**config.mk**
```make
export PLATFORM = asap7
export DESIGN_NAME = uart_sync_fifo
export DESIGN_NICKNAME = d
export VERILOG_FILES = /design/src/rtl/definitions_pkg.sv /design/src/rtl/fifo_mem.sv /design/src/rtl/uart_sync_fifo.sv
export SDC_FILE = /design/constraint.sdc
export NUM_CORES = 1
export LEC_CHECK = 0
export ABC_AREA = 0
export BUFFER_PORTS_ARGS = -buffer_cell BUFx2_ASAP7_75t_R
export CAP_MARGIN = 15
export CORE_ASPECT_RATIO = 0.7
export CORE_UTILIZATION = 35
export CORNER = BC
export CTS_BUF_LIST = BUFx8_ASAP7_75t_R BUFx16f_ASAP7_75t_R
export CTS_CLUSTER_DIAMETER = 40
export DETAILED_ROUTE_END_ITERATION = 10
export MAX_ROUTING_LAYER = M5
export PLACE_DENSITY_LB_ADDON = 0.25
export SLEW_MARGIN = 40
export SYNTH_ARGS = -nofsm -noshare
export SYNTH_HDL_FRONTEND = slang
export SYNTH_SLANG_ARGS = --single-unit
```
**constraint.sdc**
```tcl
# times in ps, capacitances in fF
create_clock -name clk -period 500 [get_ports clk]
set_input_delay 100 -clock clk [delete_from_list [all_inputs] [get_ports clk]]
set_output_delay 100 -clock clk [all_outputs]
set_load 0.5 [all_outputs]
```
**src/rtl/definitions_pkg.sv**
```systemverilog
// definitions_pkg: shared UART sizing constants
package definitions_pkg;
  localparam int FIFO_DEPTH = 16;
  localparam int UART_DATA_W = 8;
endpackage

```
**src/rtl/fifo_mem.sv**
```systemverilog
// fifo_mem: simple dual-port storage, synchronous write, combinational read
module fifo_mem #(
  parameter int DATA_W = 8,
  parameter int DEPTH = 16
) (
  input  logic                     clk,
  input  logic                     we,
  input  logic [$clog2(DEPTH)-1:0] wr_addr,
  input  logic [DATA_W-1:0]        wr_data,
  input  logic [$clog2(DEPTH)-1:0] rd_addr,
  output logic [DATA_W-1:0]        rd_data
);
  logic [DATA_W-1:0] mem [DEPTH];
  // write port, contents intentionally not reset
  always_ff @(posedge clk)
    if (we) mem[wr_addr] <= wr_data;
  assign rd_data = mem[rd_addr];
endmodule

```
**src/rtl/uart_sync_fifo.sv**
```systemverilog
// uart_sync_fifo: sync FIFO with flags and sticky errors; define UART_FIFO_FWFT_EN for first-word-fall-through reads
module uart_sync_fifo
  import definitions_pkg::*;
#(
  parameter int DATA_W = UART_DATA_W,
  parameter int DEPTH = FIFO_DEPTH,
  parameter int AF_THRESH = DEPTH - 2,
  parameter int AE_THRESH = 2
) (
  input  logic                   clk,
  input  logic                   rstN,
  input  logic                   flush,
  input  logic                   wr,
  input  logic [DATA_W-1:0]      wr_data,
  input  logic                   rd,
  output logic [DATA_W-1:0]      rd_data,
  output logic                   rd_valid,
  output logic                   full,
  output logic                   empty,
  output logic                   almost_full,
  output logic                   almost_empty,
  output logic [$clog2(DEPTH):0] count,
  output logic                   overflow,
  output logic                   underflow,
  input  logic                   clr_err
);
  localparam int AW = $clog2(DEPTH);
  localparam int CW = AW + 1;
  logic [AW-1:0] wr_ptr, rd_ptr;
  logic [CW-1:0] count_nxt;
  logic [DATA_W-1:0] mem_q;
  logic push, pop, ovf_evt, udf_evt;
  assign pop = rd & ~empty & ~flush;
  assign push = wr & (~full | pop) & ~flush;
  assign ovf_evt = wr & full & ~rd & ~flush;
  assign udf_evt = rd & empty & ~flush;
  assign count_nxt = flush ? '0 : count + CW'(push) - CW'(pop);
  fifo_mem #(.DATA_W(DATA_W), .DEPTH(DEPTH)) u_mem (
    .clk(clk),
    .we(push),
    .wr_addr(wr_ptr),
    .wr_data(wr_data),
    .rd_addr(rd_ptr),
    .rd_data(mem_q)
  );
  // pointers, occupancy and flags registered from the next-state count
  always_ff @(posedge clk or negedge rstN)
    if (!rstN) begin
      wr_ptr <= '0;
      rd_ptr <= '0;
      count <= '0;
      full <= 1'b0;
      empty <= 1'b1;
      almost_full <= 1'b0;
      almost_empty <= 1'b1;
    end else begin
      wr_ptr <= flush ? '0 : wr_ptr + AW'(push);
      rd_ptr <= flush ? '0 : rd_ptr + AW'(pop);
      count <= count_nxt;
      full <= count_nxt == CW'(DEPTH);
      empty <= count_nxt == '0;
      almost_full <= count_nxt >= CW'(AF_THRESH);
      almost_empty <= count_nxt <= CW'(AE_THRESH);
    end
  // sticky errors: a new event beats clr_err, flush freezes both
  always_ff @(posedge clk or negedge rstN)
    if (!rstN) begin
      overflow <= 1'b0;
      underflow <= 1'b0;
    end else if (!flush) begin
      overflow <= (overflow & ~clr_err) | ovf_evt;
      underflow <= (underflow & ~clr_err) | udf_evt;
    end
`ifdef UART_FIFO_FWFT_EN
  assign rd_valid = ~empty;
  assign rd_data = empty ? '0 : mem_q;
`else
  // registered read data with a one-cycle valid pulse per accepted pop
  always_ff @(posedge clk or negedge rstN)
    if (!rstN) begin
      rd_valid <= 1'b0;
      rd_data <= '0;
    end else begin
      rd_valid <= pop;
      if (pop) rd_data <= mem_q;
    end
`endif
endmodule
```
==> results of run 1 <==
-- layer usage --
metal	global-route usage [%]	vias to the layer above	part of all wire [%]
M7	-	-	0
M6	-	0	0
M5	2.26	0	2.8
M4	1.84	52	5.8
M3	11.8	277	42
M2	19.1	3902	49
M1	-	2731	-
-- stage by stage --
stage,cells,util [%],worst slack [ps],hold slack [ps]
after floorplan,841,-,180,43.7
after global placement,930,35.7,148,44.9
after detailed placement,930,35.7,147,44.8
after CTS,962,38.0,210,45.5
after global routing,962,38.0,197,46.3
final,962,38.0,205,45.3
-- synthesized netlist by cell type, types with 7 or more instances --
master	instances
BUFx6f	10
INVx1	83
AO32x1	11
OR4x1	9
AND2x4	7
AND2x2	14
OR3x1	10
AO21x1	115
AND3x1	21
AO21x2	7
NOR2x1	109
DFFASRHQNx1	28
OA21x2	26
DFFHQNx1	128
NAND2x1	95
BUFx2	31
OA211x2	52
-- sequential cells by signal (all words and copies together) (netlist names) --
name and flops:
rd_data 8, underflow 1, wr_ptr 4, empty 1
almost_full 1, u_mem.mem 128, full 1, rd_valid 1
count 5, rd_ptr 4, overflow 1, almost_empty 1
-- power groups by stage --
stage / Sequential, mW / Combinational, mW / Clock, mW
6_report: 0.630 / 0.294 / 0.571
5_1_grt: 0.634 / 0.309 / 0.592
4_1_cts: 0.630 / 0.295 / 0.577
3_5_place_dp: 0.643 / 0.294 / 0
3_3_place_gp: 0.643 / 0.294 / 0
2_1_floorplan: 0.637 / 0.246 / 0
-- worst reg2reg max path, delay by kind of cell, from the launching register on --
| family | cells | stage delay, ps |
|---|---|---|
| buffers and inverters | 2 | 23 |
| flip-flops | 1 | 56 |
| AND/OR/NAND/NOR | 7 | 147 |
| AO/OA/AOI/OAI | 1 | 19 |
| adder cells (fa/ha/maj) | 1 | 27 |
-- cells in the final DEF (no fill, tap or decap), types with 5 or more instances in the layout --
cell type,instances
INVx3,7
NAND2x1,95
OA211x2,52
DFFHQNx1,128
OR5x1,6
INVx1,83
INVx2,6
AND3x1,21
OR3x1,10
AO21x1,115
OA21x2,26
NOR2x1,109
AND2x4,7
BUFx2,33
OR4x1,9
TIEHIx1,28
DFFASRHQNx1,28
BUFx16f,17
AO21x2,7
XNOR2x2,5
AO32x1,11
AND2x2,14
-- layout make-up --
| class | instances | share of cell area [%] |
|---|---|---|
| Tie cell | 28 | 1.05 |
| Inverter | 86 | 3.29 |
| Sequential cell | 156 | 41.3 |
| Multi-Input combinational cell | 516 | 43.4 |
| Clock inverter | 11 | 0.666 |
| Timing Repair Buffer | 36 | 2.30 |
| Clock buffer | 21 | 5.30 |
| Tap cell | 108 | 2.71 |
-- cell families after synthesis --
family | after synthesis | synth area share (%)
compound gates | 224 | 20.9
buf+inv | 141 | 9.12
other cells | 1 | 0.0404
flops | 156 | 44.3
xor+xnor | 6 | 0.889
fa+ha+maj | 1 | 0.189
simple gates | 285 | 24.6
-- path summary, 6_finish.rpt --
path	end	start
min	u_mem.mem[15][3]	u_mem.mem[15][3]
min reg2reg	u_mem.mem[15][3]	u_mem.mem[15][3]
max in group asynchronous	almost_empty	rstN
min in group asynchronous	count[3]	rstN
max reg2reg	full	empty
max	u_mem.mem[0][5]	flush
==> flow_summary_export.csv, run 1 <==
group,metric,value,unit
sta,finalHoldViolations,0,
detailed_routing,ant_nets,0,
critical_path,cpPeakStageDelay,63,ps
sta,drv_slew,0,
grt,grt_use_total,9.22,%
critical_path,cp.arrival,345,ps
power,p_sw,0.396,mW
place,globalplace.congestion,0.625,
cts,cts_tree,"built",
critical_path,reg2reg_depth,11,
synthesis,yosys_warnings,1,
critical_path,path_max_fanout,18,
synthesis,ys_ff_latch,156,
sta,fmax,3390,MHz
detailed_routing,wl_m3,929,um
synthesis,yosys.area.top_type,"DFFHQNx1",
cts,cts.sinks,156,
sta,setup_viol,0,
layout,area_growth_syn_to_layout,7.28,%
detailed_routing,drtIter0Drc,170,
critical_path,critPathLaunchType,"input port",
power,p_comb_share,19.6,%
detailed_routing,drt-total-wl,2220,um
synthesis,synth_cell_types,41,
floorplanning,io_pins,34,
layout,drive_gt1_share,22.8,%
synthesis,ys_seq_area_share,44.3,%
min_path,whs_path_depth,2,
critical_path,crit_family,"simple AND/OR/NAND/NOR gates",
power,peakVddDrop,3760,uV
layout,fin_area,116,um^2
critical_path,slowest_stage,"AND3x1",
sta,fin_crit_sh,59.0,%
detailed_routing,vias,6962,
power,power.internal,1.10,mW
synthesis,synth.avg_cell_area,0.133,um^2
cts,cts_setup_buffers,0,
place,place_area,109,um^2
cts,cts-root-buf,"BUFx8",
critical_path,required,550,ps
power,powerDensity,12900,mW/mm^2
sta,relSlewSlack,45.8,%
cts,insertion_delay,61,ps
sta,setup_tns,0,ps
detailed_routing,drc,0,
grt,grt_pass1_wl,3340,um
critical_path,crit_type,"input port to register",
sta,post-route-min-period,295,ps
synthesis,netlist_area,108,um^2
detailed_routing,viasPerCell,7.24,
detailed_routing,drt_pass1_iterations,3,
grt,grt-ovfl-total,0,
layout,fillerInstances,1460,
floorplanning,dieArea,385,um^2
sta,worst_pin_slew,173,ps
critical_path,worstPathCellList,"BUFx2 -> INVx1 -> BUFx3 -> AND5x1 -> AND3x1 -> NOR2x1 -> AO21x2",
sta,skew,5.57,ps
synthesis,async_flop_share,17.9,%
power,power.total,1.49,mW
layout,antennaDiodeCount,0,
cts,cts_buffers,17,
synthesis,synth_area_leaders,"DFFHQNx1 (34%), DFFASRHQNx1 (9.8%), AO21x1 (9.3%)",
cts,h-tree-depth,4,
detailed_routing,dr_wl_m4,128,um
critical_path,path_depth,7,
layout,regArea,47.9,um^2
floorplanning,die-height,16.7,um
place,io_buffers,33,
critical_path,ff2ff_setup_slack,215,ps
grt,grt_max_degree,55,
power,pwr-share-clk,38.2,%
synthesis,synthFlopType,"DFFHQNx1",
detailed_routing,drt-m2-wl,1100,um
synthesis,yosysTopAreaCellShare,34.5,%
synthesis,synthCells,814,
run,cap_violations,0,
critical_path,worst_setup_path_end_kind,"register",
min_path,hp-class,"register to register",
sta,rsz0062_at_grt,"false",
cts,clkTransAtPathRegs,10,ps
power,p_seq_share,42.1,%
floorplanning,rows,54,
cts,ctsResizeCount,0,
floorplanning,die_w,23.0,um
run_status,status,"completed",
grt,first_global_vias,5944,
cts,clock_path_buffers,2,
layout,multiInputGateArea,50.4,um^2
cts,postCtsHoldBufs,0,
layout,nets,856,
floorplanning,fp.coreArea,305,um^2
floorplanning,start_util,35.4,%
detailed_routing,wire_per_inst,2.30,um
power,leakage,72.1,nW
critical_path,crit_buf_inv,3,
power,p_sw_share,26.5,%
place,dpl.hpwl,1500,um
Power figures use the tool's default switching activity.
==> run 2: changes to the inputs <==
--- a/config.mk
+++ b/config.mk
@@ -5,7 +5,7 @@
 export SDC_FILE = /design/constraint.sdc
 export NUM_CORES = 1
 export LEC_CHECK = 0
-export ABC_AREA = 0
+export ABC_AREA = 1
 export BUFFER_PORTS_ARGS = -buffer_cell BUFx2_ASAP7_75t_R
 export CAP_MARGIN = 15
 export CORE_ASPECT_RATIO = 0.7
==> constraint.sdc (replaced) <==
# times in ps, capacitances in fF
create_clock -name clk -period 270 [get_ports clk]
set_input_delay 54 -clock clk [delete_from_list [all_inputs] [get_ports clk]]
set_output_delay 54 -clock clk [all_outputs]
set_load 0.5 [all_outputs]
==> flow_summary_export.csv, run 2 <==
group,metric,value,unit
synthesis,synth_most_common_cell,"AO21x1",
detailed_routing,drtIter0Drc,129,
min_path,hp-class,"input port to asynchronous set/reset pin",
critical_path,path_depth,11,
synthesis,synth_cell_types,30,
sta,finalHoldViolations,0,
cts,cts.sinks,156,
grt,grt_use_total,9.48,%
cts,clkTransAtPathRegs,10,ps
sta,relSlewSlack,63.1,%
grt,first_global_vias,6181,
layout,area_growth_syn_to_layout,10.6,%
cts,postCtsHoldBufs,0,
run_status,status,"completed",
synthesis,yosysTopAreaCellShare,34.9,%
cts,cts_tree,"built",
critical_path,crit_buf_inv,2,
critical_path,reg2reg_depth,11,
critical_path,worstPathCellList,"NAND3x2 -> OAI21x1 -> NAND3x1 -> FAx1 -> BUFx3 -> NAND2x1 -> OAI21x1 -> OR2x2 -> AND3x1 -> BUFx3 -> NOR3x1",
critical_path,critPathLaunchType,"register",
detailed_routing,dr_wl_m4,136,um
synthesis,synth-xor-area-share,0.150,%
critical_path,cpPeakStageDelay,55,ps
layout,reg.largest.list,"u_mem.mem x128, rd_data x8, count x5",
detailed_routing,drt_pass1_iterations,3,
detailed_routing,ant_nets,0,
grt,grt-ovfl-total,0,
detailed_routing,drt-m2-wl,1150,um
synthesis,synthCells,795,
place,globalplace.congestion,0.585,
detailed_routing,drt-total-wl,2220,um
layout,final_cell_mix,"AO21x1 (167), NAND2x1 (147), OA21x2 (132)",
place,place_area,111,um^2
cts,cts_setup_buffers,0,
layout,fin_util,39.6,%
synthesis,yosys_warnings,1,
synthesis,synth_area_leaders,"DFFHQNx1 (35%), AO21x1 (14%), OA21x2 (13%)",
floorplanning,die_w,22.9,um
sta,worst_pin_slew,118,ps
sta,setup_viol,0,
synthesis,ys_seq_area_share,44.9,%
critical_path,slowest_stage,"DFFASRHQNx1",
critical_path,path_max_fanout,3,
cts,ctsResizeCount,0,
layout,fillerInstances,1431,
floorplanning,start_util,35.8,%
grt,grt_pass1_wl,3440,um
sta,finalWorstSetupSlack,14.8,ps
layout,largest-register,"u_mem.mem",
floorplanning,fp.coreArea,298,um^2
critical_path,required,316,ps
power,peakVddDrop,8840,uV
synthesis,synth-compound-area-share,29.7,%
sta,whs,9.49,ps
cts,cts-root-buf,"BUFx8",
synthesis,async_flop_share,17.9,%
sta,rsz0062_at_grt,"false",
run,cap_violations,0,
critical_path,crit_family,"simple AND/OR/NAND/NOR gates",
cts,cts_buffers,17,
floorplanning,die-height,16.6,um
synthesis,netlist_area,107,um^2
synthesis,synth.avg_cell_area,0.134,um^2
detailed_routing,vias,6980,
detailed_routing,wire_per_inst,2.31,um
sta,post-route-min-period,255,ps
synthesis,synthAdderAreaFrac,0.191,%
layout,largest_reg_flops,128,
cts,insertion_delay,62,ps
critical_path,worst_setup_path_end_kind,"register",
synthesis,synthSimpleGateAreaFrac,19.1,%
power,leakage,78.2,nW
cts,h-tree-depth,4,
grt,grt_max_degree,42,
synthesis,synth_common_cells,"AO21x1 (167), NAND2x1 (147), OA21x2 (132)",
layout,fin_area,118,um^2
critical_path,cp.arrival,301,ps
critical_path,ff2ff_setup_slack,15,ps
power,powerDensity,22400,mW/mm^2
place,dp.cells,930,
synthesis,ys_ff_latch,156,
layout,nets,858,
synthesis,yosys.area.top_type,"DFFHQNx1",
synthesis,synth_comb_area_leader,"compound AO/OA/AOI/OAI gates",
layout,final_cells,962,
detailed_routing,viasPerCell,7.26,
layout,layout_commonest_cell,"AO21x1",
detailed_routing,drc,0,
sta,skew,8.22,ps
place,preCtsSetupSlack,-9.08,ps
cts,clock_path_buffers,2,
synthesis,synthFlopType,"DFFHQNx1",
floorplanning,dieArea,380,um^2
layout,multiInputGateArea,52.5,um^2
layout,drive_gt1_share,29.4,%
layout,antennaDiodeCount,0,
place,dpl.hpwl,1440,um
place,io_buffers,33,
floorplanning,io_pins,34,
sta,fin_crit_sh,94.5,%
sta,fmax,3920,MHz
layout,regArea,47.9,um^2
critical_path,crit_type,"register to register",
sta,drv_slew,0,
floorplanning,rows,53,
detailed_routing,wl_m3,902,um
-- run 2: cell count changes after synthesis, moves of 9 or more --
cell	change
AND3x1	-12
OR3x1	-10
NOR2x1	-92
NAND2x1	+52
AO21x1	+52
INVx1	-41
AO32x1	-9
AND2x2	-9
OA21x2	+106
NAND2x2	+14
OA211x2	-52
BUFx3	+9
-- run 2: layout make-up --
cell class,instances,share of cell area [%]
tie,28,1.04
clock inverter,10,0.493
sequential,156,40.5
multi-input combinational,540,44.4
timing repair buffer,56,3.93
inverter,44,1.74
tap,106,2.61
clock buffer,22,5.23
-- run 2: per-stage QoR --
| stage | total power [mW] | setup TNS [ps] |
|---|---|---|
| 2_1_floorplan | 1.52 | -3.60 |
| 3_3_place_gp | 1.64 | -21.2 |
| 3_5_place_dp | 1.64 | -25.1 |
| 4_1_cts | 2.67 | 0 |
| 5_1_grt | 2.73 | 0 |
| 6_report | 2.65 | 0 |
-- run 2: logic make-up after synthesis --
family          Yosys count
compound gates          328
buf+inv                  98
xor+xnor                  1
simple gates            210
other cells               1
flops                   156
fa+ha+maj                 1
-- run 2: worst paths after layout --
kind,from,endpoint
worst max register to register,empty,almost_empty
worst max-delay path,empty,almost_empty
min in group clk,clr_err,underflow
max in group asynchronous,rstN,empty
worst min-delay path,rstN,rd_data[1]
worst min register to register,rd_data[6],rd_data[6]
-- run 2: layer usage --
layer,track usage (%),vias up,part of all wire [%]
M5,1.72,0,1.5
M2,20.2,3932,52
M7,-,-,0
M3,12.0,288,41
M4,2.01,32,6.1
M6,-,0,0
M1,-,2728,-
-- run 2: power by group --
group          leakage (nW)  switching (mW)  internal (mW)
Combinational          52.3           0.266          0.269
Clock                  6.46           0.379          0.658
Sequential             19.5          0.0753           1.00
